==> config.mk <==
export PLATFORM = ihp-sg13g2
export DESIGN_NAME = joy_event_fifo
export DESIGN_NICKNAME = d
export VERILOG_FILES = /design/src/rtl/joy_event_fifo.sv
export SDC_FILE = /design/constraint.sdc
export NUM_CORES = 1
export LEC_CHECK = 0
export BUFFER_PORTS_ARGS = -buffer_cell sg13g2_buf_2
export CAP_MARGIN = 30
export CELL_PAD_IN_SITES_DETAIL_PLACEMENT = 1
export CELL_PAD_IN_SITES_GLOBAL_PLACEMENT = 1
export CORE_MARGIN = 25
export CORE_UTILIZATION = 30
export DETAILED_ROUTE_END_ITERATION = 10
export MAX_ROUTING_LAYER = Metal4
export PLACE_DENSITY_LB_ADDON = 0.1
export RECOVER_POWER = 50
export SLEW_MARGIN = 20
export SYNTH_ARGS = -nofsm -noshare
export SYNTH_HDL_FRONTEND = slang
export SYNTH_SLANG_ARGS = --single-unit
==> constraint.sdc <==
create_clock -name clk -period 1.91 [get_ports clk]
set_input_delay 0.0955 -clock clk [delete_from_list [all_inputs] [get_ports clk]]
set_output_delay 0.0955 -clock clk [all_outputs]
set_load 0.01 [all_outputs]
==> src/rtl/joy_event_fifo.sv <==
// Debounces a joystick button word and queues press/release events in a show-ahead FIFO.
// The consumer pops the event at the FIFO head with a valid/ready handshake.
module joy_event_fifo #(
    parameter int WIDTH      = 12,
    parameter int DB_CYCLES  = 250000,
    parameter int FIFO_DEPTH = 8
) (
    input  logic                          clk,
    input  logic                          RESET,
    input  logic [WIDTH-1:0]              joy_in,
    output logic [WIDTH-1:0]              joy_state,
    output logic                          ev_valid,
    input  logic                          ev_ready,
    output logic [4:0]                    ev_data,
    output logic [$clog2(FIFO_DEPTH):0]   ev_count,
    output logic                          overflow,
    input  logic                          ovf_clr
);

    localparam int CW = $clog2(DB_CYCLES);
    localparam int AW = $clog2(FIFO_DEPTH);
    localparam logic [CW-1:0] CNT_LAST = CW'(DB_CYCLES - 1);
    localparam logic [AW:0]   DEPTH_N  = (AW + 1)'(FIFO_DEPTH);

    logic [WIDTH-1:0] sync1, sync2;
    logic [CW-1:0]    cnt [WIDTH];
    logic [WIDTH-1:0] prev_state;
    logic [WIDTH-1:0] pend_press, pend_rel;
    logic [WIDTH-1:0] clr_press, clr_rel;
    logic             sel_found, sel_press;
    logic [3:0]       sel_idx;
    logic [4:0]       mem [FIFO_DEPTH];
    logic [AW-1:0]    wr_ptr, rd_ptr;
    logic [AW:0]      count;
    logic             full, pop, push, drop;

    always_ff @(posedge clk) begin
        if (!RESET) begin
            sync1 <= '0;
            sync2 <= '0;
        end else begin
            sync1 <= joy_in;
            sync2 <= sync1;
        end
    end

    // A level is accepted only after DB_CYCLES consecutive samples that differ from joy_state.
    always_ff @(posedge clk) begin
        if (!RESET) begin
            joy_state <= '0;
            for (int i = 0; i < WIDTH; i++) cnt[i] <= '0;
        end else begin
            for (int i = 0; i < WIDTH; i++) begin
                if (sync2[i] == joy_state[i]) begin
                    cnt[i] <= '0;
                end else if (cnt[i] == CNT_LAST) begin
                    joy_state[i] <= sync2[i];
                    cnt[i]       <= '0;
                end else begin
                    cnt[i] <= cnt[i] + CW'(1);
                end
            end
        end
    end

    // A fresh edge wins over a same-cycle clear so a change is never lost.
    always_ff @(posedge clk) begin
        if (!RESET) begin
            prev_state <= '0;
            pend_press <= '0;
            pend_rel   <= '0;
        end else begin
            prev_state <= joy_state;
            pend_press <= (pend_press & ~clr_press) | (joy_state & ~prev_state);
            pend_rel   <= (pend_rel & ~clr_rel) | (~joy_state & prev_state);
        end
    end

    // NOTE: every always_comb output gets a default first, so no path can infer a latch.
    always_comb begin
        sel_found = 1'b0;
        sel_press = 1'b0;
        sel_idx   = '0;
        clr_press = '0;
        clr_rel   = '0;
        // Scanning downward leaves the lowest pending index selected.
        for (int i = WIDTH - 1; i >= 0; i--) begin
            if (pend_press[i] || pend_rel[i]) begin
                sel_found = 1'b1;
                sel_press = pend_press[i];
                sel_idx   = 4'(i);
            end
        end
        for (int i = 0; i < WIDTH; i++) begin
            if (sel_found && sel_idx == 4'(i)) begin
                clr_press[i] = sel_press;
                clr_rel[i]   = !sel_press;
            end
        end
    end

    assign full = (count == DEPTH_N);
    assign pop  = ev_valid && ev_ready;
    assign push = sel_found && (!full || pop);
    assign drop = sel_found && full && !pop;

    always_ff @(posedge clk) begin
        if (!RESET) begin
            wr_ptr <= '0;
            rd_ptr <= '0;
            count  <= '0;
        end else begin
            if (push) wr_ptr <= wr_ptr + AW'(1);
            if (pop)  rd_ptr <= rd_ptr + AW'(1);
            case ({push, pop})
                2'b10:   count <= count + (AW + 1)'(1);
                2'b01:   count <= count - (AW + 1)'(1);
                default: count <= count;
            endcase
        end
    end

    // NOTE: the storage array has no reset; entries are only visible through count and rd_ptr.
    always_ff @(posedge clk) begin
        if (push) mem[wr_ptr] <= {sel_press, sel_idx};
    end

    always_ff @(posedge clk) begin
        if (!RESET)       overflow <= 1'b0;
        else if (drop)    overflow <= 1'b1;
        else if (ovf_clr) overflow <= 1'b0;
    end

    assign ev_valid = (count != '0);
    assign ev_data  = ev_valid ? mem[rd_ptr] : 5'd0;
    assign ev_count = count;

endmodule

==> ihp-sg13g2_excerpts/config.mk <==
# Some lines of ihp-sg13g2/config.mk
# The design's config.mk overrides what is set with ?=.
export DONT_USE_CELLS += \
sg13g2_lgcp_1 \
sg13g2_sighold \
sg13g2_slgcp_1 \
sg13g2_dfrbp_2
export IO_PLACER_V ?= Metal2
export IO_PLACER_H ?= Metal3
export CORE_MARGIN ?= 17.5
export PLACE_DENSITY ?= 0.65
export MIN_ROUTING_LAYER    ?= Metal2
export MAX_ROUTING_LAYER    ?= Metal5
==> ihp-sg13g2_excerpts/tech.lef <==
# Some lines of ihp-sg13g2/lef/sg13g2_tech.lef
LAYER Metal1
  TYPE ROUTING ;
  DIRECTION HORIZONTAL ;
  PITCH 0.42 ;
  WIDTH 0.16 ;
END Metal1
LAYER Metal2
  TYPE ROUTING ;
  DIRECTION VERTICAL ;
  PITCH 0.48 ;
  WIDTH 0.20 ;
END Metal2
LAYER Metal3
  TYPE ROUTING ;
  DIRECTION HORIZONTAL ;
  PITCH 0.42 ;
  WIDTH 0.20 ;
END Metal3
LAYER Metal4
  TYPE ROUTING ;
  DIRECTION VERTICAL ;
  PITCH 0.48 ;
  WIDTH 0.20 ;
END Metal4
LAYER Metal5
  TYPE ROUTING ;
  DIRECTION HORIZONTAL ;
  PITCH 0.42 ;
  WIDTH 0.20 ;
END Metal5
# Some lines of ihp-sg13g2/lef/sg13g2_stdcell.lef
SITE CoreSite
  CLASS CORE ;
  SIZE 0.48 BY 3.78 ;
END CoreSite
==> ihp-sg13g2_excerpts/setRC.tcl <==
# Some lines of ihp-sg13g2/setRC.tcl
# kohm/um and pF/um, for estimates until the routed wires are extracted.
set_layer_rc -layer Metal2 -resistance 2.53519E-03 -capacitance 1.69121E-04
set_layer_rc -layer Metal3 -resistance 1.54329E-03 -capacitance 1.82832E-04
set_layer_rc -layer Metal4 -resistance 6.31424E-04 -capacitance 1.66454E-04
set_layer_rc -layer Metal5 -resistance 6.84051E-04 -capacitance 8.57431E-05
set_wire_rc -signal -resistance 2.07259E-03 -capacitance 1.73072E-04
set_wire_rc -clock -resistance 2.48603E-03 -capacitance 1.44812E-04
==> ihp-sg13g2_excerpts/cells.lib <==
/* Parts of the Liberty data used for synthesis and timing (excerpt, values as in the source).
   Cells: for some kinds of gate, the type with the most total area after synthesis of run 1. It
   also covers part of the worst setup path after synthesis of run 1. Delay tables are given for
   some arcs of that path, cut to the rows and columns near its slews and loads. Where several
   tables fit an arc's edges, the slowest sets its delay; tables that set no delay on this path are
   left out. Other cells, attributes and tables are omitted. */
/* ihp-sg13g2/lib/sg13g2_stdcell_typ_1p20V_25C.lib */
library (sg13g2_stdcell_typ_1p20V_25C) {
  delay_model : table_lookup;
  capacitive_load_unit (1,pf);
  leakage_power_unit : "1pW";
  time_unit : "1ns";
  voltage_unit : "1V";
  nom_temperature : 25;
  nom_voltage : 1.2;
  operating_conditions (sg13g2_stdcell_typ_1p20V_25C) {
    process : 1;
    temperature : 25;
    voltage : 1.2;
  }
  lu_table_template (TIMING_DELAY_7x7ds1) {
    variable_1 : input_net_transition;
    variable_2 : total_output_net_capacitance;
  }
  cell (sg13g2_a221oi_1) {
    area : 14.5152;
    pin (Y) {
      direction : "output";
      function : "!((A1*A2)+(B1*B2)+C1)";
      timing () {
        related_pin : "A2";
        timing_sense : negative_unate;
        timing_type : combinational;
        when : "(A1 * B1 * !B2 * !C1)";
        cell_rise (TIMING_DELAY_7x7ds1) {
          index_1 ("0.0186, 0.0966, 0.174");
          index_2 ("0.001, 0.0234");
          values ( \
            "0.118621, 0.318279", \
            "0.148888, 0.349803", \
            "0.16945, 0.373222" \
          );
        }
      }
    }
    pin (A1) {
      direction : "input";
      capacitance : 0.00296655;
    }
    pin (A2) {
      direction : "input";
      capacitance : 0.00300247;
    }
    pin (B1) {
      direction : "input";
      capacitance : 0.00292453;
    }
    pin (B2) {
      direction : "input";
      capacitance : 0.00302059;
    }
    pin (C1) {
      direction : "input";
      capacitance : 0.0028559;
    }
  }
  cell (sg13g2_and4_1) {
    area : 14.5152;
    pin (X) {
      direction : "output";
      function : "(A*B*C*D)";
      timing () {
        related_pin : "C";
        timing_sense : positive_unate;
        timing_type : combinational;
        cell_rise (TIMING_DELAY_7x7ds1) {
          index_1 ("0.0966, 0.174, 0.3294, 0.6408");
          index_2 ("0.001, 0.0234");
          values ( \
            "0.163985, 0.247489", \
            "0.185561, 0.270213", \
            "0.219531, 0.307341", \
            "0.270197, 0.363509" \
          );
        }
      }
    }
    pin (A) {
      direction : "input";
      capacitance : 0.00236977;
    }
    pin (B) {
      direction : "input";
      capacitance : 0.00249579;
    }
    pin (C) {
      direction : "input";
      capacitance : 0.00249119;
    }
    pin (D) {
      direction : "input";
      capacitance : 0.00249915;
    }
  }
  cell (sg13g2_buf_8) {
    area : 23.5872;
    pin (X) {
      direction : "output";
      function : "A";
      timing () {
        related_pin : "A";
        timing_sense : positive_unate;
        timing_type : combinational;
        cell_fall (TIMING_DELAY_7x7ds1) {
          index_1 ("0.0186, 0.0966, 0.174");
          index_2 ("0.001, 0.1872, 0.312");
          values ( \
            "0.0630408, 0.128584, 0.164302", \
            "0.100198, 0.166951, 0.202729", \
            "0.124937, 0.193854, 0.229647" \
          );
        }
      }
    }
    pin (A) {
      direction : "input";
      capacitance : 0.00856578;
    }
  }
  cell (sg13g2_dfrbpq_1) {
    area : 48.9888;
    cell_leakage_power : 510.516;
    pin (Q) {
      direction : "output";
      function : "IQ";
      timing () {
        related_pin : "CLK";
        timing_sense : non_unate;
        timing_type : rising_edge;
        cell_fall (TIMING_DELAY_7x7ds1) {
          index_1 ("0.0186, 0.0966");
          index_2 ("0.001, 0.0234");
          values ( \
            "0.154285, 0.209118", \
            "0.191894, 0.246853" \
          );
        }
      }
    }
    pin (CLK) {
      direction : "input";
      capacitance : 0.00276968;
    }
    pin (D) {
      direction : "input";
      capacitance : 0.00141962;
    }
    pin (RESET_B) {
      direction : "input";
      capacitance : 0.00508666;
    }
    ff (IQ,IQN) {
      clear : "RESET_B'";
      clocked_on : "CLK";
      next_state : "D";
    }
  }
  cell (sg13g2_mux2_1) {
    area : 18.144;
    pin (X) {
      direction : "output";
      function : "(!S*A0)+(S*A1)";
      timing () {
        related_pin : "S";
        timing_sense : negative_unate;
        timing_type : combinational;
        when : "(A0 * !A1)";
        cell_fall (TIMING_DELAY_7x7ds1) {
          index_1 ("0.0186, 0.0966, 0.174");
          index_2 ("0.001, 0.0234");
          values ( \
            "0.138607, 0.204684", \
            "0.171992, 0.237997", \
            "0.193266, 0.259153" \
          );
        }
      }
    }
    pin (A0) {
      direction : "input";
      capacitance : 0.00278055;
    }
    pin (A1) {
      direction : "input";
      capacitance : 0.00288461;
    }
    pin (S) {
      direction : "input";
      capacitance : 0.00505031;
    }
  }
  cell (sg13g2_nand2_2) {
    area : 10.8864;
    pin (Y) {
      direction : "output";
      function : "!(A*B)";
      timing () {
        related_pin : "B";
        timing_sense : negative_unate;
        timing_type : combinational;
        cell_fall (TIMING_DELAY_7x7ds1) {
          index_1 ("0.0186, 0.0966");
          index_2 ("0.001, 0.0468");
          values ( \
            "0.0335398, 0.133185", \
            "0.0573555, 0.170153" \
          );
        }
      }
    }
    pin (A) {
      direction : "input";
      capacitance : 0.00559162;
    }
    pin (B) {
      direction : "input";
      capacitance : 0.00571313;
    }
  }
  cell (sg13g2_nor2_1) {
    area : 7.2576;
    cell_leakage_power : 82.9235;
    pin (Y) {
      direction : "output";
      function : "!(A+B)";
    }
    pin (A) {
      direction : "input";
      capacitance : 0.00304068;
    }
    pin (B) {
      direction : "input";
      capacitance : 0.00291906;
    }
  }
  cell (sg13g2_nor4_2) {
    area : 21.7728;
    pin (Y) {
      direction : "output";
      function : "!(A+B+C+D)";
      timing () {
        related_pin : "B";
        timing_sense : negative_unate;
        timing_type : combinational;
        cell_rise (TIMING_DELAY_7x7ds1) {
          index_1 ("0.0186, 0.0966, 0.174");
          index_2 ("0.001, 0.0468, 0.078");
          values ( \
            "0.106402, 0.381209, 0.565723", \
            "0.131772, 0.407908, 0.592791", \
            "0.148284, 0.429142, 0.614416" \
          );
        }
      }
    }
    pin (A) {
      direction : "input";
      capacitance : 0.00575888;
    }
    pin (B) {
      direction : "input";
      capacitance : 0.00571716;
    }
    pin (C) {
      direction : "input";
      capacitance : 0.00567206;
    }
    pin (D) {
      direction : "input";
      capacitance : 0.00553397;
    }
  }
  cell (sg13g2_xnor2_1) {
    area : 14.5152;
    cell_leakage_power : 194.767;
    pin (Y) {
      direction : "output";
      function : "!(A^B)";
    }
    pin (A) {
      direction : "input";
      capacitance : 0.00562179;
    }
    pin (B) {
      direction : "input";
      capacitance : 0.00508831;
    }
  }
}
* The excerpt's cells in the synthesized netlist of run 1
** Instances and area
- dfrbpq_1 :: number 342, area of all instances 16754.2 sq um
- nor2_1 :: number 277, area of all instances 2010.4 sq um
- xnor2_1 :: number 123, area of all instances 1785.4 sq um
- mux2_1 :: number 33, area of all instances 598.8 sq um
- and4_1 :: number 35, area of all instances 508.0 sq um
- nor4_2 :: number 5, area of all instances 108.9 sq um
- a221oi_1 :: number 7, area of all instances 101.6 sq um
- buf_8 :: number 2, area of all instances 47.2 sq um
- nand2_2 :: number 2, area of all instances 21.8 sq um
- types not in the excerpt (27) :: number 821, area of all instances 7892.5 sq um
- all cells :: number 1647, area of all instances 29828.6 sq um

* Slew, load and delay along the worst setup path after synthesis of run 1
No wires, ideal clock.
** Start of the path
- Kind :: register -> register
- Launch clock arrival :: 0.0000 ns
** Arc by arc
- dfrbpq_1 :: pins CLK -> Q, edges rise -> fall, input slew 0.0000 ns, load capacitance 0.0084 pF, cell delay 0.1635 ns, arrival at the output 0.1635 ns
- buf_8 :: pins A -> X, edges fall -> fall, input slew 0.0358 ns, load capacitance 0.0191 pF, cell delay 0.0776 ns, arrival at the output 0.2411 ns
- nor4_2 :: pins B -> Y, edges fall -> rise, input slew 0.0233 ns, load capacitance 0.0143 pF, cell delay 0.1878 ns, arrival at the output 0.4288 ns
- and4_1 :: pins C -> X, edges rise -> rise, input slew 0.1824 ns, load capacitance 0.0087 pF, cell delay 0.2166 ns, arrival at the output 0.6454 ns
- buf_8 :: pins A -> X, edges rise -> rise, input slew 0.0623 ns, load capacitance 0.0183 pF, cell delay 0.0839 ns, arrival at the output 0.7293 ns
- nand2_2 :: pins B -> Y, edges rise -> fall, input slew 0.0247 ns, load capacitance 0.0265 pF, cell delay 0.0915 ns, arrival at the output 0.8208 ns
- xnor2_1 :: pins B -> Y, edges fall -> fall, input slew 0.0906 ns, load capacitance 0.0030 pF, cell delay 0.1096 ns, arrival at the output 0.9305 ns
- a221oi_1 :: pins A2 -> Y, edges fall -> rise, input slew 0.0414 ns, load capacitance 0.0051 pF, cell delay 0.1641 ns, arrival at the output 1.0945 ns
- mux2_1 :: pins S -> X, edges rise -> fall, input slew 0.1355 ns, load capacitance 0.0014 pF, cell delay 0.1840 ns, arrival at the output 1.2785 ns
** At the end point
- Data arrival time :: 1.2785 ns
- Data required time :: 1.7882 ns
- Slack :: 0.5097 ns

==> results of run 1 <==
-- flip-flops by register name, indices dropped and copies added, names as in the netlist, 12 cells and up, named ones only --
name	cells
joy_state	12
sync2	12
cnt	216
pend_press	12
mem	40
sync1	12
pend_rel	12
prev_state	12
-- final cells by class --
cell class / count / area [µm²]
clock buffer: 57 / 2590
tie: 342 / 2480
inverter: 65 / 354
clock inverter: 1 / 7.26
sequential: 342 / 16800
fill: 6824 / 63900
multi-input combinational: 1135 / 11900
timing repair buffer: 93 / 822
-- worst register-to-register path, delay by kind of cell (launching register included) --
kind            cells  stage delay (ns)
mux                 1             0.19
compound gates      1             0.18
flops               1             0.19
xor+xnor            1             0.13
simple gates        3             0.80
-- through the flow --
| step | std cells | cell area (µm²) | util [%] | hold slack [ns] | worst slack (ns) |
|---|---|---|---|---|---|
| 2_1_floorplan | 1988 | 32300 | - | 0.187 | 0.510 |
| 3_3_place_gp | 1965 | 32100 | 32.5 | 0.241 | 0.269 |
| 3_5_place_dp | 1965 | 32100 | 32.5 | 0.246 | 0.271 |
| 4_1_cts | 2035 | 34900 | 35.3 | 0.0192 | 0.260 |
| 5_1_grt | 2035 | 34900 | 35.3 | 0.0318 | 0.123 |
| 6_report | 2035 | 34900 | 35.3 | 0.0875 | 0.309 |
-- kinds of logic after synthesis --
family          after synthesis
flops                       342
xor+xnor                    222
mux                          43
simple gates                765
compound gates              105
buf+inv                     169
other cells                   1
-- metal layers --
metal	up-vias	wire (µm)
Metal3	20	21500
Metal1	6140	-
Metal2	4628	25400
Metal4	0	85
Metal5	-	0
-- cell usage in the layout (no fill, tap or decap) --
cell type	count
sg13g2_mux2_1	33
sg13g2_nor3_2	1
sg13g2_inv_1	65
sg13g2_xnor2_1	123
sg13g2_a22oi_1	3
sg13g2_nor3_1	42
sg13g2_or2_1	18
sg13g2_nor4_1	45
sg13g2_inv_2	1
sg13g2_buf_2	21
sg13g2_or3_1	4
sg13g2_and4_1	35
sg13g2_dfrbpq_1	342
sg13g2_dlygate4sd3_1	12
sg13g2_nand2b_1	30
sg13g2_tiehi	342
sg13g2_mux4_1	10
sg13g2_a221oi_1	7
sg13g2_a21oi_2	1
sg13g2_o21ai_1	43
sg13g2_nor4_2	5
sg13g2_nor2_1	277
sg13g2_buf_1	60
sg13g2_xor2_1	99
sg13g2_and3_1	1
sg13g2_nand2_1	130
sg13g2_and2_1	65
sg13g2_nand2_2	2
sg13g2_nor2b_2	1
sg13g2_a21oi_1	46
sg13g2_or4_1	4
sg13g2_nand3b_1	4
sg13g2_nand4_1	15
sg13g2_a21o_1	5
sg13g2_buf_16	57
sg13g2_nand3_1	70
sg13g2_nor2b_1	16
-- worst max path at each step --
stage	slack, ns	endpoint	start	cells past startpoint
global route	0.12	pend_press[11]$_SDFF_PN0_	pend_press[10]$_SDFF_PN0_	6
floorplan	0.51	ev_count[0]$_SDFFE_PN0P_	pend_press[5]$_SDFF_PN0_	8
global placement	0.27	pend_press[11]$_SDFF_PN0_	pend_press[11]$_SDFF_PN0_	6
detailed placement	0.27	pend_press[11]$_SDFF_PN0_	pend_press[11]$_SDFF_PN0_	6
finish	0.31	ev_count[0]$_SDFFE_PN0P_	pend_press[11]$_SDFF_PN0_	6
CTS	0.26	pend_press[11]$_SDFF_PN0_	pend_press[11]$_SDFF_PN0_	6
-- power by group --
part           internal (mW)  total (mW)  switching, mW
clock                   4.34        6.53           2.19
combinational          0.333       0.800          0.467
sequential              10.0        10.1          0.104
total                   14.7        17.5           2.76
==> metrics.csv, run 1 <==
metric,value,unit
status,"finished, final reports clean",
hold_path_start,ovf_clr,
yosys.area_share.xor_xnor,10.8,%
io_pins,39,
cts.sink_count,342,
path_clk_slew,0.03,ns
detail_route.vias_per_cell,5.30,
synth_sequential_area_ratio,56.2,%
slew_viol_final,0,
grt.overflow.total,0,
critPathRequiredTime,2.08,ns
cp_cell_sequence,nor4_1 > and2_1 > nand2_2 > xnor2_1 > a221oi_1 > mux2_1,
pwrdens,501,nW/µm²
final_layout_size_suffix_gt1_share,4.37,%
io_buffer_count,38,
all_layer_gr_usage,6.53,%
detail_route.drc_violations,0,
numCtsBuffers,52,
synth_compound_area_share,3.42,%
synthSimpleGateAreaFrac,22.2,%
synthCells,1647,
crit_path_end_kind,flip-flop,
dieArea,133000,µm²
synth.ff_latch_count,342,
synth.area.mux_share,3.28,%
clock_tree_buffer_depth,3,
worst_pin_slew,0.456,ns
critical_path.slowest_cell,sg13g2_nor4_1,
detail_placement_hpwl,34500,µm
synthesized_cell_area,29800,µm²
number_of_buffers_inserted_to_repair_setup_after_cts,0,
ctsRootBufferMaster,sg13g2_buf_16,
synth_most_common_cell,sg13g2_dfrbpq_1,
worstSetupStartpointType,flip-flop,
drt-wirelength-per-cell,23.1,µm
timing.clock.skew,0.00590,ns
max_slew_margin,81.8,%
drt_pre_antenna_iters,4,
postRouteAntennaNets,0,
worstPathMaxFanout,8,
slowest_delay,0.41,ns
peakVddDrop,8270,µV
finalWirelength,46900,µm
tritoncts,built,
leakage_power_figure,3990,nW
yosys.area.top_type,sg13g2_dfrbpq_1,
drv.max_cap_violation_count,0,
initial_core_util,30.2,%
top_usage_layer,Metal2,
ys_top_cells_by_area,"sg13g2_dfrbpq_1 (56%), sg13g2_nor2_1 (6.7%), sg13g2_xnor2_1 (6.0%)",
first_pass_grt_wire_length,76800,µm
critical_path_class,reg2reg,
fp.dieH,365,µm
groute.layer.metal4.usage,0,%
floorplan.die.width,365,µm
finalHoldViolCount,0,
unrepaired_setup_endpoints_after_global_routing,no,
cp_top_family,simple AND/OR/NAND/NOR gates,
drt_iter0_markers,325,
min_path_cells,4,
syn_avg_cell_area,18.1,µm²
grt.metal2_usage,11.2,%
largest_family_of_logic_cells_by_synthesized_area,simple AND/OR/NAND/NOR gates,
grt_start_max_net_pins,9,
synth.top_cell.area_share,56.2,%
cts_resized,0,
holdBufCountCts,12,
register_to_register_setup_slack,0.31,ns
hold_path_end,overflow$_SDFFE_PN0P_,
worst_hold_path_type,in2reg,
std_cell_rows,83,
synth_common_cells,"sg13g2_dfrbpq_1 (342), sg13g2_nor2_1 (277), sg13g2_nand2_1 (130)",
taps,0,
nNetsFinal,2047,
drv_fanout,0,
core_region_area,98800,µm²
post-layout-total-power,17.5,mW
cts_htree_levels,3,
final-setup-viol-count,0,
post-route-min-period,1.60,ns
detailroute.via_count,10800,
achievable-frequency,624,MHz
layout_worst_path_cycle_share,83.8,%
rr_endpoint,ev_count[0]$_SDFFE_PN0P_,
synthesis.yosys.warnings,1,
worst_skew_late_latency,0.29,ns
number_of_buffers_and_inverters_on_the_critical_path,0,
place.gp.congestion,0.569,
final.setup.tns,0,ns
worst-endpoint-arrival,1.77,ns
gr-usage-metal3,8.00,%
antenna_fix_cells,0,
ff_to_ff_path_depth,6,
syn_to_final_growth,16.9,%
r2r-start,pend_press[11]$_SDFF_PN0_,
postSynth.topFlopCell,sg13g2_dfrbpq_1,
ys_types,36,
number_of_global_route_vias_before_repair,12100,
grt_antenna_before_repair,0,
Power figures use the tool's default switching activity.
==> inputs of run 2 (changes only) <==
- clock period: 1.91 -> 1.3 ns (I/O delays scaled with it)
==> run 2 against run 1 <==
The run now ends with negative setup slack unresolved. Worst hold slack improved by 0.071 ns. Core utilization rose by 2.2 points. Critical path depth rose by 1. Sequential cell count did not move. Total power rose by 49%. Clock-buffer cell count did not move. Cell count rose by 9.0%. Wire length rose by 6.3%. Register-to-register slack got worse by 0.34 ns. Fmax rose by 20%. Clock skew fell by 0.00057 ns. Sequential power rose by 48%. Largest power group unchanged.
==> metrics.csv, run 2 (synthesis gave the netlist of run 1 again) <==
metric,value,unit,change
critical_path_class,reg2reg,,
hold_path_start,ev_ready,,
status,finished with violations,,
slowest_delay,0.23,ns,-0.18 ns
cp-startpoint,pend_press[5]$_SDFF_PN0_,,
critical_path.slowest_cell,sg13g2_or4_1,,
final_core_utilization,37.5,%,+2.2 points
path_clk_slew,0.02,ns,about the same
io_pins,39,,unchanged
final_layout_size_suffix_gt1_share,10.9,%,+6.5 points
worst_pin_slew,0.282,ns,-0.174 ns
tritoncts,built,,
drt_iter0_markers,349,,+7.4%
power_frac_seq,57.3,%,-0.7 points
pwrdens,701,nW/µm²,+40%
worstPathMaxFanout,4,,-4
antenna_fix_cells,0,,unchanged
worstSetupStartpointType,flip-flop,,
first_pass_grt_wire_length,80000,µm,+4.1%
detail_route.vias_per_cell,5.12,,-3.4%
crit_top_cell,sg13g2_a21oi_2,,
post-route-min-period,1.33,ns,-0.271 ns
all_layer_gr_usage,6.78,%,+0.25 points
grt.overflow.total,0,,unchanged
timing.clock.skew,0.00532,ns,-0.000574 ns
detail_route.drc_violations,0,,unchanged
drv_fanout,0,,unchanged
violations,negative setup slack,,
worst_skew_late_latency,0.28,ns,about the same
largest_register_ffs,216,,unchanged
ctsRootBufferMaster,sg13g2_buf_16,,
achievable-frequency,752,MHz,+20%
nNetsFinal,2230,,+8.9%
number_of_buffers_and_inverters_on_the_critical_path,1,,+1
detail_placement_hpwl,37400,µm,+8.2%
max_flop_register,cnt,,
detailroute.via_count,11400,,+5.3%
final-setup-viol-count,15,,+15
clock_tree_buffer_depth,3,,unchanged
cp_cell_sequence,or4_1 > a221oi_1 > o21ai_1 > buf_1 > or3_1 > a21oi_2 > a21oi_2,,
peakVddDrop,7790,µV,-5.7%
cts_htree_levels,3,,unchanged
grt_start_max_net_pins,9,,unchanged
unrepaired_setup_endpoints_after_global_routing,yes,,
switchingPower,4.15,mW,+51%
core_region_area,98800,µm²,unchanged
dieArea,133000,µm²,unchanged
numCtsBuffers,52,,unchanged
drt_pre_antenna_iters,4,,unchanged
layout_common_cells,"sg13g2_tiehi (342), sg13g2_dfrbpq_1 (323), sg13g2_nor2_1 (274)",,
cp_top_family,compound AO/OA/AOI/OAI gates,,
place.gp.congestion,0.578,,+1.5%
leakage_power_figure,3860,nW,-3.1%
p_sw_share,16.0,%,+0.21 points
dpl_worst_slack,-0.107,ns,-0.379 ns
reg.largest.list,"cnt (216), mem (40)",,
taps,0,,unchanged
fp.dieH,365,µm,unchanged
postRouteAntennaNets,0,,unchanged
slew_viol_final,0,,unchanged
worst-endpoint-arrival,1.49,ns,-0.28 ns
worst_hold_path_type,in2reg,,
r2r-start,pend_press[5]$_SDFF_PN0_,,
p_clk_share,37.0,%,-0.4 points
cts.sink_count,342,,unchanged
internal_power,21.8,mW,+48%
finalHoldViolCount,0,,unchanged
grt_antenna_before_repair,0,,unchanged
io_buffer_count,38,,unchanged
fill_cell_count,6792,,-0.47%
power_frac_comb,5.7,%,+1.1 points
critPathRequiredTime,1.46,ns,-0.62 ns
number_of_global_route_vias_before_repair,12700,,+5.1%
crit_path_end_kind,flip-flop,,
initial_core_util,30.2,%,unchanged
std_cell_rows,83,,unchanged
max_slew_margin,88.7,%,+6.9 points
drt-wirelength-per-cell,22.5,µm,-2.5%
layout.cell_area.non_filler,37000,µm²,+6.2%
layout.cells.most_common,sg13g2_tiehi,,
syn_to_final_growth,24.1,%,
drv.max_cap_violation_count,0,,unchanged
layout_worst_path_cycle_share,102,%,+19 points
finalWirelength,49900,µm,+6.3%
dpl_cell_area,33400,µm²,+4.1%
final.setup.worst_slack,-0.0306,ns,-0.339 ns
floorplan.die.width,365,µm,unchanged
==> run 2: what timing repair did <==
action	in CTS	in global routing
hold endpoints to repair	13	0
setup buffers	14	20
gates resized for setup	26	97
pin swaps	15	37
setup endpoints to repair	68	149
hold buffers	13	0
==> run 2: worst min-delay path, stage by stage <==
cell and delay, ns:
sg13g2_buf_2 0.07, sg13g2_buf_1 0.09, sg13g2_nand3_1 0.05, sg13g2_xor2_1 0.08, sg13g2_nor2_1 0.05
==> run 2: routing by layer <==
metal	track usage, %	wire length [µm]
Metal5	-	0
Metal4	0	576
Metal3	8.19	21800
Metal2	11.8	27500
==> run 2: final timing paths <==
check                              to  slack (ns)  cells past startpoint
max            pend_rel[6]$_SDFF_PN0_       -0.03                      7
min                         flip-flop        0.16                      5
max reg2reg    pend_rel[6]$_SDFF_PN0_       -0.03                      7
min reg2reg  pend_press[0]$_SDFF_PN0_        0.25                      1
==> run 2: power groups by stage <==
stage                     clock network [mW]  registers, mW  logic [mW]
final                                   9.61           14.9        1.47
after global routing                    10.3           14.9        1.65
after CTS                               9.88           14.9        1.45
after detailed placement                   0           15.0        1.39
after global placement                     0           15.0        1.37
after floorplan                            0           14.9       0.882
==> run 2: per-stage QoR <==
stage                     instances  total power [mW]  TNS (ns)  hold WS [ns]
final                          2218              26.0    -0.141         0.159
after global routing           2218              26.8     -4.68         0.119
after CTS                      2201              26.2    -0.117        0.0646
after detailed placement       2116              16.4     -3.64         0.224
after global placement         2116              16.4     -3.92         0.221
after floorplan                1988              15.8    -0.166         0.156
==> run 2: cell type report <==
class	count	area [µm²]	area share (%)
clock buffers	57	2590	6.99
inverters	65	354	0.956
tie cells	342	2480	6.71
clock inverters	1	7.26	0.0196
flip-flops and latches	342	16800	45.4
multi-input cells	1135	12300	33.1
repair buffers	276	2540	6.87
==> inputs of run 3 (changes only) <==
- ABC_AREA: unset -> 1
==> run 3 against run 2 <==
Wire length grew 10%. Critical path depth up 23. The flow still finishes with violations (negative setup slack). Largest power group unchanged. Clock-buffer cell count unchanged. Non-clock buffer count is 412 higher. Synthesized cell count up 12%. Sequential share of layout area is 5.6 points lower.
==> metrics.csv, run 3 <==
metric,value,unit,change
drt-wirelength-per-cell,19.1,µm,-15%
layout.cell_area.non_filler,42300,µm²,+14%
detail_route.vias_per_cell,4.68,,-8.5%
io_buffer_count,38,,unchanged
layout.cells.most_common,sg13g2_buf_1,,
layout_common_cells,"sg13g2_buf_1 (472), sg13g2_tiehi (342), sg13g2_dfrbpq_1 (312)",,
cp-startpoint,cnt[0][1]$_SDFF_PN0_,,
detail_route.drc_violations,0,,unchanged
post-layout-total-power,25.6,mW,-1.3%
drv.max_cap_violation_count,0,,unchanged
r2r-start,cnt[0][1]$_SDFF_PN0_,,
metal3WireLength,21800,µm,-0.22%
ff_to_ff_path_depth,30,,+23
timing.clock.skew,0.00991,ns,+0.00459 ns
worst_hold_path_type,in2reg,,
leakage_power_figure,3410,nW,-12%
finalWirelength,54900,µm,+10%
unrepaired_setup_endpoints_after_global_routing,yes,,
final_core_utilization,43.6,%,+6.1 points
placed_cells_incl_taps,2605,,+23%
grt_antenna_before_repair,0,,unchanged
crit_path_end_kind,flip-flop,,
min_path_cells,5,,unchanged
drt_iter0_markers,359,,+2.9%
nNetsFinal,2888,,+30%
floorplan.die.width,363,µm,-0.52%
status,finished with violations,,
critPathRequiredTime,1.46,ns,about the same
core_region_area,97000,µm²,-1.8%
finalHoldViolCount,0,,unchanged
dieArea,132000,µm²,-1.0%
ctsRootBufferMaster,sg13g2_buf_16,,
synth_most_common_cell,sg13g2_dfrbpq_1,,
metal4_wirelength,176,µm,-69%
clock_tree_buffer_depth,3,,unchanged
max_flop_register,cnt,,
hold_path_start,ev_ready,,
drt_pre_antenna_iters,4,,unchanged
fp.dieH,363,µm,-0.52%
synth_sequential_area_ratio,56.9,%,+0.69 points
path_clk_slew,0.03,ns,about the same
number_of_global_route_vias_before_repair,15300,,+20%
largest_register_ffs,216,,unchanged
antenna_fix_cells,0,,unchanged
grt_start_max_net_pins,9,,unchanged
max_slew_margin,87.4,%,-1.3 points
place.gp.congestion,0.580,,+0.43%
synth.ff_latch_count,342,,unchanged
grt.overflow.total,0,,unchanged
worstPathMaxFanout,3,,-1
yosys.area.top_type,sg13g2_dfrbpq_1,,
pwrdens,606,nW/µm²,-14%
tritoncts,built,,
synthCells,1838,,+12%
synthesized_cell_area,29500,µm²,-1.2%
finished_layout_cells,2876,,+30%
taps,0,,unchanged
wl_metal2,32900,µm,+20%
dpl_cell_area,35600,µm²,+6.4%
achievable-frequency,569,MHz,-24%
postRouteAntennaNets,0,,unchanged
cts.sink_count,342,,unchanged
worst_pin_slew,0.316,ns,+0.0336 ns
std_cell_rows,82,,-1.2%
final_layout_size_suffix_gt1_share,31.0,%,+20 points
detailroute.via_count,13500,,+19%
synth_common_cells,"sg13g2_dfrbpq_1 (342), sg13g2_nor2_1 (277), sg13g2_nor3_1 (221)",,
detail_placement_hpwl,38300,µm,+2.4%
dpl_worst_slack,-0.414,ns,-0.306 ns
drv_fanout,0,,unchanged
worstSetupStartpointType,flip-flop,,
crit_top_cell,sg13g2_nand2_2,,
io_pins,39,,unchanged
final.setup.worst_slack,-0.457,ns,-0.426 ns
reg.largest.list,"cnt (216), mem (40)",,
slowest_delay,0.19,ns,-0.04 ns
first_pass_grt_wire_length,91900,µm,+15%
layout_worst_path_cycle_share,135,%,+33 points
final-setup-viol-count,156,,+141
peakVddDrop,14400,µV,+85%
all_layer_gr_usage,7.68,%,+0.90 points
post-route-min-period,1.76,ns,+0.426 ns
ys_types,30,,-17%
syn_avg_cell_area,16.0,µm²,-11%
worst_skew_late_latency,0.29,ns,about the same
critical_path.slowest_cell,sg13g2_dfrbpq_2,,
numCtsBuffers,52,,unchanged
synth.top_cell.area_share,56.9,%,+0.69 points
ys_top_cells_by_area,"sg13g2_dfrbpq_1 (57%), sg13g2_nor2_1 (6.8%), sg13g2_nor3_1 (6.8%)",,
critical_path_class,reg2reg,,
cts_htree_levels,3,,unchanged
worst-endpoint-arrival,1.92,ns,+0.43 ns
postSynth.topFlopCell,sg13g2_dfrbpq_1,,
violations,negative setup slack,,
syn_to_final_growth,43.5,%,
synthesis.yosys.warnings,1,,unchanged
initial_core_util,30.4,%,+0.18 points
slew_viol_final,0,,unchanged
-- run 3: cell count changes after synthesis, moves of 35 or more --
cell | before | now
sg13g2_inv_2 | 0 | 46
sg13g2_inv_4 | 0 | 60
sg13g2_nor2_2 | 0 | 36
sg13g2_nor3_1 | 42 | 221
sg13g2_nand2_2 | 2 | 149
sg13g2_and2_1 | 65 | 0
sg13g2_inv_1 | 65 | 200
sg13g2_xor2_1 | 99 | 0
sg13g2_nand3_1 | 70 | 35
sg13g2_xnor2_1 | 123 | 10
-- run 3: logic make-up after synthesis --
group | count (synthesis) | synth area share [%]
muxes | 4 | 0.246
xor gates and xnor gates | 10 | 0.493
and+or+nand+nor | 977 | 29.3
DFF | 342 | 56.9
other | 1 | 0.0246
AOI/OAI and AO/OA | 149 | 4.71
buffers and inverters | 355 | 8.36
-- run 3: metrics by stage --
stage / setup TNS, ns / hold slack [ns]
2_1_floorplan: -12.96 / 0.148
3_3_place_gp: -28.64 / 0.212
3_5_place_dp: -34.26 / 0.215
4_1_cts: -48.38 / 0.103
5_1_grt: -61.46 / 0.146
6_report: -33.29 / 0.152
-- run 3: what timing repair did --
action,CTS,global route
resized for setup,115,421
hold buffers,13,0
pin swaps,56,138
setup buffers,264,159
endpoints found under the setup margin,156,266
hold endpoints to repair,13,0
-- run 3: metal layers --
metal / global-route usage [%] / vias up / part of all wire (%)
Metal1: - / 7822 / -
Metal2: 14.5 / 5604 / 60
Metal3: 8.37 / 41 / 40
Metal4: 0.0255 / 0 / 0.32
Metal5: - / - / 0
-- run 3: layout make-up --
class | count | area (µm²)
fill | 6816 | 54700
multi-input combinational | 1140 | 11500
sequential | 342 | 16800
inverter | 306 | 2200
timing repair buffer | 688 | 6650
clock inverter | 1 | 7.26
clock buffer | 57 | 2590
tie | 342 | 2480
-- run 3: worst max-delay path, delay by kind of cell, from the launching register on --
kind	cells	cell delay (ns)
buf+inv	12	0.43
simple gates	18	1.02
flops	1	0.19
-- run 3: where the power goes --
group	internal, mW	switching, mW
clock	6.37	3.25
sequential	14.6	0.0853
combinational	0.517	0.840
-- run 3: path summary, 6_finish.rpt --
path / to / slack (ns)
worst max register to register: cnt[0][17]$_SDFF_PN0_ / -0.46
worst max-delay path: cnt[0][17]$_SDFF_PN0_ / -0.46
worst min-delay path: overflow$_SDFFE_PN0P_ / 0.15
worst min register to register: sync2[4]$_SDFF_PN0_ / 0.26
